==> src/rtl/stb_dcache_arbiter.sv <==
// Arbitrates store-buffer drains and LSU loads onto the single dcache port.
// Holds the granted request until the dcache acks; bounds store starvation.
module stb_dcache_arbiter #(
  parameter int ADDR_WIDTH     = 32,
  parameter int DATA_WIDTH     = 32,
  parameter int BYTE_SEL_WIDTH = 4,
  parameter int STARVE_LIMIT   = 4
) (
  input  logic                      clk,
  input  logic                      rst_n,
  input  logic                      stb2dcache_req,
  input  logic [ADDR_WIDTH-1:0]     stb2dcache_addr,
  input  logic [DATA_WIDTH-1:0]     stb2dcache_wdata,
  input  logic [BYTE_SEL_WIDTH-1:0] stb2dcache_sel_byte,
  input  logic                      stb2dcache_w_en,
  input  logic                      stb_full,
  output logic                      arb2stb_ack,
  input  logic                      lsudbus2arb_ld_req,
  input  logic [ADDR_WIDTH-1:0]     lsudbus2arb_ld_addr,
  output logic                      arb2lsudbus_ld_ack,
  output logic [DATA_WIDTH-1:0]     arb2lsudbus_ld_rdata,
  output logic                      arb2dcache_req,
  output logic [ADDR_WIDTH-1:0]     arb2dcache_addr,
  output logic [DATA_WIDTH-1:0]     arb2dcache_wdata,
  output logic [BYTE_SEL_WIDTH-1:0] arb2dcache_sel_byte,
  output logic                      arb2dcache_w_en,
  input  logic                      dcache2arb_ack,
  input  logic [DATA_WIDTH-1:0]     dcache2arb_rdata
);

  typedef enum logic [1:0] {IDLE, ST_BUSY, LD_BUSY} state_e;

  localparam int            CW    = $clog2(STARVE_LIMIT + 1);
  localparam logic [CW-1:0] LIMIT = CW'(STARVE_LIMIT);

  state_e                    state_q, state_d;
  logic [CW-1:0]             starve_cnt_q, starve_cnt_d;
  logic                      req_q, req_d;
  logic                      wen_q, wen_d;
  logic [ADDR_WIDTH-1:0]     addr_q, addr_d;
  logic [DATA_WIDTH-1:0]     wdata_q, wdata_d;
  logic [BYTE_SEL_WIDTH-1:0] sel_q, sel_d;

  // Write enable is implied by stb2dcache_req; kept only as a port.
  logic unused_w_en;
  assign unused_w_en = stb2dcache_w_en;

  logic raw_hit, st_win;
  assign raw_hit = lsudbus2arb_ld_req &&
                   (lsudbus2arb_ld_addr[ADDR_WIDTH-1:2] == stb2dcache_addr[ADDR_WIDTH-1:2]);
  assign st_win  = stb2dcache_req &&
                   (stb_full || (starve_cnt_q == LIMIT) || !lsudbus2arb_ld_req || raw_hit);

  always_comb begin
    state_d      = state_q;
    starve_cnt_d = starve_cnt_q;
    req_d        = req_q;
    wen_d        = wen_q;
    addr_d       = addr_q;
    wdata_d      = wdata_q;
    sel_d        = sel_q;
    case (state_q)
      IDLE: begin
        if (st_win) begin
          state_d      = ST_BUSY;
          starve_cnt_d = '0;
          req_d        = 1'b1;
          wen_d        = 1'b1;
          addr_d       = stb2dcache_addr;
          wdata_d      = stb2dcache_wdata;
          sel_d        = stb2dcache_sel_byte;
        end else if (lsudbus2arb_ld_req) begin
          state_d = LD_BUSY;
          req_d   = 1'b1;
          wen_d   = 1'b0;
          addr_d  = lsudbus2arb_ld_addr;
          wdata_d = '0;
          sel_d   = '1;
          // Only loads that bypass a waiting store count toward starvation.
          if (stb2dcache_req && starve_cnt_q != LIMIT) starve_cnt_d = starve_cnt_q + CW'(1);
        end
      end
      ST_BUSY, LD_BUSY: begin
        if (dcache2arb_ack) begin
          state_d = IDLE;
          req_d   = 1'b0;
          wen_d   = 1'b0;
          addr_d  = '0;
          wdata_d = '0;
          sel_d   = '0;
        end
      end
      default: state_d = IDLE;
    endcase
  end

  always_ff @(posedge clk) begin
    if (!rst_n) begin
      state_q      <= IDLE;
      starve_cnt_q <= '0;
      req_q        <= 1'b0;
      wen_q        <= 1'b0;
      addr_q       <= '0;
      wdata_q      <= '0;
      sel_q        <= '0;
    end else begin
      state_q      <= state_d;
      starve_cnt_q <= starve_cnt_d;
      req_q        <= req_d;
      wen_q        <= wen_d;
      addr_q       <= addr_d;
      wdata_q      <= wdata_d;
      sel_q        <= sel_d;
    end
  end

  // Source acks are suppressed while reset is held so an aborted transfer never commits.
  assign arb2stb_ack          = rst_n && (state_q == ST_BUSY) && dcache2arb_ack;
  assign arb2lsudbus_ld_ack   = rst_n && (state_q == LD_BUSY) && dcache2arb_ack;
  assign arb2lsudbus_ld_rdata = arb2lsudbus_ld_ack ? dcache2arb_rdata : '0;

  assign arb2dcache_req      = req_q;
  assign arb2dcache_w_en     = wen_q;
  assign arb2dcache_addr     = addr_q;
  assign arb2dcache_wdata    = wdata_q;
  assign arb2dcache_sel_byte = sel_q;

endmodule

==> config.mk <==
export PLATFORM = asap7
export DESIGN_NAME = stb_dcache_arbiter
export DESIGN_NICKNAME = d
export VERILOG_FILES = /design/src/rtl/stb_dcache_arbiter.sv
export SDC_FILE = /design/constraint.sdc
export NUM_CORES = 1
export LEC_CHECK = 0
export BUFFER_PORTS_ARGS = -buffer_cell BUFx2_ASAP7_75t_R
export CAP_MARGIN = 0
export CORE_ASPECT_RATIO = 0.9
export CORE_MARGIN = 1
export CORE_UTILIZATION = 49
export CORNER = WC
export DETAILED_ROUTE_END_ITERATION = 8
export PLACE_DENSITY = 0.88
export SYNTH_ARGS = -nofsm -noshare
export SYNTH_HDL_FRONTEND = slang
export SYNTH_SLANG_ARGS = --single-unit
==> constraint.sdc <==
# times in ps, capacitances in fF
create_clock -name clk -period 550 [get_ports clk]
set_clock_uncertainty 10 [all_clocks]
set_input_delay 82.5 -clock clk [delete_from_list [all_inputs] [get_ports clk]]
set_output_delay 82.5 -clock clk [all_outputs]
set_load 1 [all_outputs]
==> summary.md, run 1 <==
| Metric | Value |
|---|---|
| Clock Latency Late Sink | `94 ps` |
| R2r setup slk | `92 ps` |
| Post-Place Cells | `788` |
| Core Util, Final | `63.4%` |
| GPL Wtd Cong | `0.620` |
| Vias | `5684` |
| Internal power | `0.266 mW` |
| Routed wire length | `1690 µm` |
| Pre-antenna DRT Iters | `4` |
| Cells after synthesis | `529` |
| Power per Cell Area | `4350 nW/µm²` |
| Vias in the first global route | `5646` |
| CP startpoint kind | `flip-flop` |
| Post-DR vias/cell | `7.06` |
| Die area | `182 µm²` |
| Status | `completed` |
| Clock Tree Buf Depth | `2` |
| # IOs | `243` |
| CTS tree | `done` |
| Drt wl/cell | `2.10 µm` |
| Final cell count without fillers | `805` |
| Largest net degree at the start of global routing | `109` |
| Worst path slowest cell | `DFFHQNx1` |
| Crit-path cells | `INVx1 -> AND4x1 -> BUFx4 -> AND2x2 -> BUFx2` |
| CTS H-tree depth | `3` |
| Synth unique cells | `28` |
| Fin crit share | `92.3%` |
| Share of cells above drive strength 1 | `59.3%` |
| Critical Path Source | `state_q[1]` |
| Least-Margin Pin Slew | `224 ps` |
| Root buf cell | `BUFx4` |
| Cell Rows | `40` |
| Worst reg-to-reg path cell count | `8` |
| Slew Viols, Final | `0` |
| Psw | `0.0936 mW` |
| Final ANT Viol Nets | `0` |
| Switching portion of total power | `26.0%` |
| Crit path kind | `flip-flop to output port` |
| Layout area overhead | `27.8%` |
| Final HPWL DP | `1280 µm` |
| Core Box Area | `131 µm²` |
| Yosys top cell area share | `33.7%` |
| DP Worst Slack | `20.1 ps` |
| Final setup fails | `0` |
| Achievable Freq | `1.97 GHz` |
| Starting Density | `49.6%` |
| Max-slew headroom | `29.9%` |
| Mapped cell area | `64.8 µm²` |
| Die Y | `12.9 µm` |
| Worst r2r src | `state_q[1]` |
| FF/Latch Area | `21.9 µm²` |
| DRC | `0` |
| Req. time, crit path | `458 ps` |
| Min-delay worst type | `input port to flip-flop` |
| Worst Path Max Fanout | `33` |
| Pleak | `1110 nW` |
| Fillers | `659` |
| First-pass GRT wire length | `2570 µm` |
| Multi-input logic area | `33.5 µm²` |
| Clock Power Share | `34.4%` |
| Hold Slack | `30.7 ps` |
| Cts hold-fix bufs | `0` |
| Final setup margin | `42.1 ps` |
| Min Clock Period, post-route | `508 ps` |
| Yosys top cell by area | `DFFHQNx1` |
| Global Route Usage Sum | `11.0%` |
| RSZ-0062 raised after global routing | `no` |
| Seq/Total Area, Yosys | `33.7%` |
| Async SR Flop Fraction | `0%` |
| Largest cells by area after synthesis | `DFFHQNx1 (34%), AND2x2 (13%), AO32x1 (12%), BUFx2 (7.4%), XNOR2x2 (5.7%)` |
| Combinational Power Share | `25.7%` |
| Final Hold Violating Endpoints | `0` |
| Nets@finish | `859` |
| Die Wd | `14.1 µm` |
| R2R Path End | `arb2dcache_addr[19]` |
| Initial DRC Count | `193` |
| Ant. Diodes | `0` |
| CP Capture Type | `output port` |
| FF+latch count, synth | `75` |
| Most frequent cell after synthesis | `AND2x2` |
| IR drop worst, VDD | `1.81 mV` |
| Worst Setup EP | `arb2lsudbus_ld_rdata[29]` |
| Clock sink count | `75` |
| Syn_nets | `668` |
| Worst-path clk slew | `40 ps` |
| Grt ovf | `0` |
| MaxCap Viol Count | `0` |
| Critical Path AT | `415 ps` |
| Synth warn | `1` |
| Port Buffers | `241` |
| Slowest Stage Delay on Critical Path | `91 ps` |
| Flop pwr share | `39.9%` |
| Cts bufs inserted | `9` |
| Syn Area/Cell | `0.123 µm²` |
| Primary FF master, synth | `DFFHQNx1` |
| Setup TNS | `0 ps` |
| Most frequent cells after synthesis | `AND2x2 (100), INVx1 (77), DFFHQNx1 (75), BUFx2 (66), AO32x1 (64)` |
cell type report:
type	count	area share [%]
Multi-Input combinational cell	304	40.5
Sequential cell	75	26.4
Timing Repair Buffer	253	22.7
Inverter	77	4.07
Clock buffer	13	2.94
Tap cell	80	2.82
Clock inverter	3	0.616
registers in the layout (all words and copies together), names as in the netlist:
name,flops
arb2dcache_addr,32
arb2dcache_wdata,32
arb2dcache_sel_byte,4
starve_cnt_q,3
state_q,2
arb2dcache_req,1
arb2dcache_w_en,1
cell families (layout without fill, tap and decap cells):
logic type / Yosys count / in the layout / synth area share (%)
DFF: 75 / 75 / 33.7
AOI/OAI and AO/OA: 145 / 145 / 25.9
buffers and inverters: 150 / 346 / 14.5
and+or+nand+nor: 128 / 128 / 18.0
xor gates and xnor gates: 31 / 31 / 7.85
stage by stage:
step	cell area [µm²]	power [mW]
5_1_grt	82.8	0.370
3_3_place_gp	79.8	0.239
3_5_place_dp	79.8	0.241
4_1_cts	82.8	0.361
6_report	82.8	0.360
2_1_floorplan	64.8	0.214
metal layers:
layer | vias to the layer above | track usage (%) | wire length, µm
M4 | 155 | 7.74 | 299
M6 | 0 | 0 | 0
M5 | 0 | 4.92 | 124
M2 | 2872 | 21.7 | 525
M7 | - | 0 | 0
M1 | 2159 | - | -
M3 | 498 | 20.3 | 738
repair_timing:
| action | in CTS | in global routing |
|---|---|---|
| endpoints found under the setup margin | 32 | 32 |
| pin swaps | 0 | 0 |
| setup buffers | 0 | 1 |
| resized for setup | 1 | 1 |
| gates cloned | 0 | 0 |
| hold endpoints to repair | 0 | 0 |
power by group through the flow:
stage                     clock (mW)  sequential (mW)  combinational, mW
after global routing           0.129            0.144             0.0970
final                          0.124            0.144             0.0926
after floorplan                    0            0.149             0.0648
after global placement             0            0.149             0.0901
after detailed placement           0            0.149             0.0918
after CTS                      0.125            0.144             0.0921
critical path, delay by kind of cell (launching register included):
family | cells | cell delay, ps
AND/OR/NAND/NOR | 2 | 96
buffers and inverters | 3 | 130
flip-flops | 1 | 91
placed cells by master (no fill, tap or decap), types with 4 or more instances in the layout:
| cell type | n |
|---|---|
| BUFx2 | 243 |
| AND2x2 | 100 |
| INVx1 | 77 |
| DFFHQNx1 | 75 |
| AO32x1 | 64 |
| AO21x1 | 32 |
| AO22x2 | 25 |
| XNOR2x2 | 23 |
| AO22x1 | 11 |
| BUFx4 | 11 |
| XNOR2x1 | 8 |
| OA21x2 | 8 |
| AND4x1 | 7 |
| AND3x1 | 7 |
| BUFx3 | 5 |
| OR3x1 | 4 |
worst min-delay path by stage:
stage	slack [ps]	cells past startpoint	to	start
after floorplan	103	3	starve_cnt_q[1]	starve_cnt_q[1]
after global placement	89	2	arb2dcache_wdata[14]	arb2dcache_wdata[14]
after detailed placement	90	2	arb2dcache_wdata[23]	arb2dcache_wdata[23]
after CTS	28	3	arb2dcache_wdata[4]	stb2dcache_wdata[4]
after global routing	23	3	arb2dcache_wdata[9]	stb2dcache_wdata[9]
final	31	3	arb2dcache_wdata[22]	stb2dcache_wdata[22]
Note: power is estimated with default switching activity, not from simulation.
==> inputs of run 2 (changes only) <==
--- a/config.mk
+++ b/config.mk
@@ -9,10 +9,10 @@
 export CAP_MARGIN = 0
 export CORE_ASPECT_RATIO = 0.9
 export CORE_MARGIN = 1
-export CORE_UTILIZATION = 49
+export CORE_UTILIZATION = 30
 export CORNER = WC
 export DETAILED_ROUTE_END_ITERATION = 8
-export PLACE_DENSITY = 0.88
+export PLACE_DENSITY = 0.61
 export SYNTH_ARGS = -nofsm -noshare
 export SYNTH_HDL_FRONTEND = slang
 export SYNTH_SLANG_ARGS = --single-unit
==> run 2 against run 1 <==
Against the previous run: final cell count increased by 3.0%; maximum frequency increased by 0.60%; clock power decreased by 9.7%; largest cell class unchanged.
==> summary.md, run 2 (synthesis results as in run 1) <==
| Metric | Value |
|---|---|
| Setup TNS | `0 ps` |
| Crit path kind | `flip-flop to output port` |
| Die Wd | `17.5 µm` |
| Req. time, crit path | `458 ps` |
| Routed wire length | `1730 µm` |
| Least-Margin Pin Slew | `245 ps` |
| Flop pwr share | `41.3%` |
| Internal power | `0.255 mW` |
| Critical Path AT | `412 ps` |
| Slowest Stage Delay on Critical Path | `86 ps` |
| Final setup fails | `0` |
| Achievable Freq | `1.98 GHz` |
| Worst Path Max Fanout | `33` |
| Vias | `5530` |
| Crit path buffers/inverters | `3` |
| Post-DR vias/cell | `6.67` |
| Switching portion of total power | `26.4%` |
| MaxCap Viol Count | `0` |
| Final Hold Violating Endpoints | `0` |
| Most common cell after layout, fill and taps aside | `BUFx2` |
| Worst r2r src | `state_q[1]` |
| Post-CTS Setup Inserts | `0` |
| Cell Rows | `51` |
| Crit-path cells | `INVx1 -> AND4x1 -> BUFx3 -> AND2x2 -> BUFx2` |
| Hold Startpoint | `stb2dcache_wdata[31]` |
| Status | `completed` |
| Clock Tree Buf Depth | `2` |
| Pre-antenna DRT Iters | `4` |
| Ant. Diodes | `0` |
| Fin crit share | `91.8%` |
| CP Capture Type | `output port` |
| Grt ovf | `0` |
| Min Clock Period, post-route | `505 ps` |
| Final HPWL DP | `1290 µm` |
| Psw | `0.0919 mW` |
| DRC | `0` |
| Clock Power Share | `32.2%` |
| IR drop worst, VDD | `2.26 mV` |
| Multi-input logic area | `33.5 µm²` |
| RSZ-0062 raised after global routing | `no` |
| Vias in the first global route | `5029` |
| Combinational Power Share | `26.5%` |
| # IOs | `243` |
| Critical Path Source | `state_q[1]` |
| Clock sink count | `75` |
| FF/Latch Area | `21.9 µm²` |
| Layout area overhead | `28.3%` |
| GPL Wtd Cong | `0.548` |
| Drt wl/cell | `2.08 µm` |
| Initial DRC Count | `153` |
| Die area | `279 µm²` |
| Final ANT Viol Nets | `0` |
| Critical path's top delay family | `buffers and inverters` |
| Share of cells above drive strength 1 | `59.4%` |
| Core Box Area | `213 µm²` |
| Die Y | `15.9 µm` |
| Worst-path clk slew | `40 ps` |
| Max-slew headroom | `23.4%` |
| Pleak | `1110 nW` |
| Clock Latency Late Sink | `94 ps` |
| CTS H-tree depth | `3` |
| CP startpoint kind | `flip-flop` |
| Largest net degree at the start of global routing | `71` |
| Slew Viols, Final | `0` |
| Min-delay worst type | `input port to flip-flop` |
| Starting Density | `30.5%` |
| Power per Cell Area | `4180 nW/µm²` |
| Port Buffers | `241` |
| Cts bufs inserted | `9` |
| Fillers | `1103` |
| Total power | `0.348 mW` |
| Most frequent cells in the layout | `BUFx2 (247), AND2x2 (100), INVx1 (77)` |
| Root buf cell | `BUFx4` |
| Global Route Usage Sum | `7.28%` |
| Worst path slowest cell | `DFFHQNx1` |
| Cts hold-fix bufs | `0` |
| CTS tree | `done` |
| Nets@finish | `861` |
| First-pass GRT wire length | `2540 µm` |
## run 2: cell types whose count changed in the layout (fill, tap and decap cells not counted), sizes merged
cell	change
BUF	+3
CKINVDC	-1
## run 2: worst paths after layout
path                                            endpoint  slack [ps]  depth (start not counted)
worst max-delay path            arb2lsudbus_ld_rdata[11]          45                          5
worst min-delay path                arb2dcache_wdata[31]          28                          3
worst max register to register       arb2dcache_addr[29]          75                          8
worst min register to register      arb2dcache_wdata[13]          89                          2
## run 2: routing by layer
| layer | GRT usage (%) | vias to the layer above | wire length (µm) |
|---|---|---|---|
| M4 | 4.76 | 161 | 240 |
| M6 | 0 | 0 | 0 |
| M2 | 15.8 | 2783 | 643 |
| M7 | 0 | - | 0 |
| M1 | - | 2163 | - |
| M5 | 3.49 | 2 | 142 |
| M3 | 12.1 | 421 | 698 |
## run 2: power groups by stage
stage	sequential [mW]	combinational, mW	clock (mW)
4_1_cts	0.144	0.0929	0.114
6_report	0.144	0.0920	0.112
3_3_place_gp	0.149	0.0926	0
5_1_grt	0.144	0.0974	0.119
2_1_floorplan	0.149	0.0648	0
3_5_place_dp	0.149	0.0926	0
## run 2: worst reg2reg max path, stage delays in order, from the launching register on
cell	delay (ps)
DFFHQNx1	85
INVx1	27
OR3x1	45
OA211x2	55
AOI21x1	23
BUFx6f	66
AO32x1	84
AO21x1	25
AO22x1	34
## run 2: timing repair
action                                 in CTS  in global routing
resized for setup                           0                  1
setup endpoints to repair                   0                 32
endpoints found under the hold margin       0                  0
## run 2: final cells by class
type | instances | area share, %
Tap cell | 102 | 3.58
Sequential cell | 75 | 26.3
Clock buffer | 14 | 2.63
Inverter | 77 | 4.05
Multi-Input combinational cell | 304 | 40.3
Clock inverter | 2 | 0.263
Timing Repair Buffer | 255 | 22.9
## run 2: per-stage QoR
stage               setup WS [ps]  cells  utilization [%]  cell area, µm²  hold WS [ps]
floorplan                    73.3    529                -            64.8           103
global placement             20.6    813             38.0            80.8          88.9
detailed placement           21.5    813             38.0            80.8          89.8
CTS                          13.6    829             39.1            83.2          25.7
global route                 24.1    829             39.1            83.2          18.8
finish                       45.2    829             39.1            83.2          28.4
==> inputs of run 3 (changes only) <==
--- a/config.mk
+++ b/config.mk
@@ -7,12 +7,15 @@
 export LEC_CHECK = 0
 export BUFFER_PORTS_ARGS = -buffer_cell BUFx2_ASAP7_75t_R
 export CAP_MARGIN = 0
+export CELL_PAD_IN_SITES_DETAIL_PLACEMENT = 1
+export CELL_PAD_IN_SITES_GLOBAL_PLACEMENT = 1
 export CORE_ASPECT_RATIO = 0.9
 export CORE_MARGIN = 1
 export CORE_UTILIZATION = 30
 export CORNER = WC
+export CTS_BUF_LIST = BUFx8_ASAP7_75t_R
 export DETAILED_ROUTE_END_ITERATION = 8
-export PLACE_DENSITY = 0.61
+export PLACE_DENSITY = 0.76
 export SYNTH_ARGS = -nofsm -noshare
 export SYNTH_HDL_FRONTEND = slang
 export SYNTH_SLANG_ARGS = --single-unit
==> run 3 against run 2 <==
Against the previous run: largest cell class unchanged; global-route usage rose by 0.50 points; total power fell by 2.1%; worst setup slack got worse by 14 ps; combinational power rose by 1%; core utilization barely moved; first-iteration DRC count rose by 2.6%; wire length rose by 5.9%; final cell count rose by 0.24%; die area did not move; critical path depth did not move; via count rose by 0.38%.
==> summary.md, run 3 (synthesis results as in run 1) <==
| Metric | Value |
|---|---|
| Vias | `5551` |
| RSZ-0062 raised after global routing | `no` |
| Achievable Freq | `1.93 GHz` |
| # IOs | `243` |
| GPL Wtd Cong | `0.551` |
| Slew Viols, Final | `0` |
| Most frequent cells in the layout | `BUFx2 (248), AND2x2 (100), INVx1 (78)` |
| Crit-path cells | `INVx1 -> AND4x1 -> BUFx2 -> AND2x2 -> BUFx2` |
| CTS tree | `done` |
| Hold Slack | `49.0 ps` |
| Clock Latency Late Sink | `78 ps` |
| Largest net degree at the start of global routing | `67` |
| IR drop worst, VDD | `1.19 mV` |
| Slowest Stage Delay on Critical Path | `90 ps` |
| Die Wd | `17.5 µm` |
| Port Buffers | `241` |
| Post-DR vias/cell | `6.68` |
| Ant. Diodes | `0` |
| MaxCap Viol Count | `0` |
| CTS H-tree depth | `3` |
| Fillers | `1403` |
| R2r setup slk | `81 ps` |
| Pleak | `1100 nW` |
| Vias in the first global route | `5438` |
| Final Hold Violating Endpoints | `0` |
| Root buf cell | `BUFx8` |
| DRC | `0` |
| Crit path kind | `flip-flop to output port` |
| Pre-antenna DRT Iters | `3` |
| Status | `completed` |
| Min-Delay Path Depth | `3` |
| Grt ovf | `0` |
| GRT busiest layer | `M2` |
| Post-CTS sizing | `0` |
| Worst Path Max Fanout | `33` |
| Cell Rows | `51` |
| CP startpoint kind | `flip-flop` |
| Post-CTS Setup Inserts | `0` |
| Worst-path clk slew | `29 ps` |
| GR Layer Usage M4 | `4.86%` |
| Final ANT Viol Nets | `0` |
| Drt wl/cell | `2.20 µm` |
| Clock sink count | `75` |
| Critical Path Source | `state_q[1]` |
| Most common cell after layout, fill and taps aside | `BUFx2` |
| Hold endpoint | `arb2dcache_wdata[5]` |
| Share of cells above drive strength 1 | `59.4%` |
| Fin area | `83.2 µm²` |
| Layout area overhead | `28.4%` |
| Min Clock Period, post-route | `518 ps` |
| FF/Latch Area | `21.9 µm²` |
| Critical path's top delay family | `buffers and inverters` |
| Setup TNS | `0 ps` |
| Req. time, crit path | `458 ps` |
| CP most frequent cell | `BUFx2` |
| Multi-input logic area | `33.5 µm²` |
| Power per Cell Area | `4090 nW/µm²` |
| CP Capture Type | `output port` |
| Die Y | `15.9 µm` |
| Placed inst area | `80.8 µm²` |
| Min-delay worst type | `input port to flip-flop` |
| First-pass GRT wire length | `2720 µm` |
| Worst r2r src | `state_q[1]` |
| R2R Path End | `arb2dcache_addr[21]` |
| Die area | `279 µm²` |
| Final setup fails | `0` |
| Worst path slowest cell | `BUFx2` |
| Initial DRC Count | `157` |
| M2 Use GR | `16.1%` |
| M3 GRT Util | `13.7%` |
| Hold Startpoint | `stb2dcache_wdata[5]` |
| Crit path buffers/inverters | `3` |
| Starting Density | `30.5%` |
| Core Box Area | `213 µm²` |
| Max-slew headroom | `24.9%` |
| Fin crit share | `94.3%` |
| Cts hold-fix bufs | `0` |
| Global Route Usage Sum | `7.78%` |
| Routed wire length | `1830 µm` |
| Least-Margin Pin Slew | `240 ps` |
| Critical Path AT | `426 ps` |
| Worst reg-to-reg path cell count | `8` |
| Final HPWL DP | `1380 µm` |
| Clock Tree Buf Depth | `2` |
| Nets@finish | `863` |
| Cts bufs inserted | `9` |
[run 3: tightest hold or removal path: stages]
cell and delay [ps]:
BUFx2 23, AND2x2 28, AO32x1 28
[run 3: how the worst max path moves through the flow]
stage               cells after the start                       end  slack (ps)
floorplan                               9      arb2dcache_wdata[14]          73
global placement                        9       arb2dcache_addr[16]          28
detailed placement                      9       arb2dcache_addr[26]          26
CTS                                     5  arb2lsudbus_ld_rdata[19]          28
global route                            5   arb2lsudbus_ld_rdata[9]          12
finish                                  5   arb2lsudbus_ld_rdata[3]          32
[run 3: per-stage QoR]
step / setup WS, ps / total power [mW] / util (%) / cells
after floorplan: 73.3 / 0.214 / - / 529
after global placement: 27.9 / 0.242 / 38.0 / 815
after detailed placement: 26.5 / 0.243 / 38.0 / 815
after CTS: 28.2 / 0.344 / 39.1 / 831
after global routing: 12.0 / 0.352 / 39.1 / 831
final: 31.6 / 0.340 / 39.1 / 831
[run 3: per-layer routing]
layer  part of all wire [%]  vias to the layer above  wire (µm)
M6                        0                        0          0
M1                        -                     2168          -
M7                        0                        -          0
M4                       13                      152        230
M5                      7.8                        0        143
M3                       42                      360        761
M2                       38                     2871        690
[run 3: area by class of cell]
cell class,instances,area share [%]
multi-input combinational,304,40.3
sequential,75,26.3
timing repair buffer,257,22.9
inverter,77,4.05
tap,102,3.57
clock buffer,9,1.89
clock inverter,7,1.02
[run 3: report_power, final]
part | switching (mW) | internal, mW | total (mW)
sequential | 0.00284 | 0.141 | 0.144
clock | 0.0538 | 0.0491 | 0.103
combinational | 0.0412 | 0.0509 | 0.0929
total | 0.0978 | 0.241 | 0.340
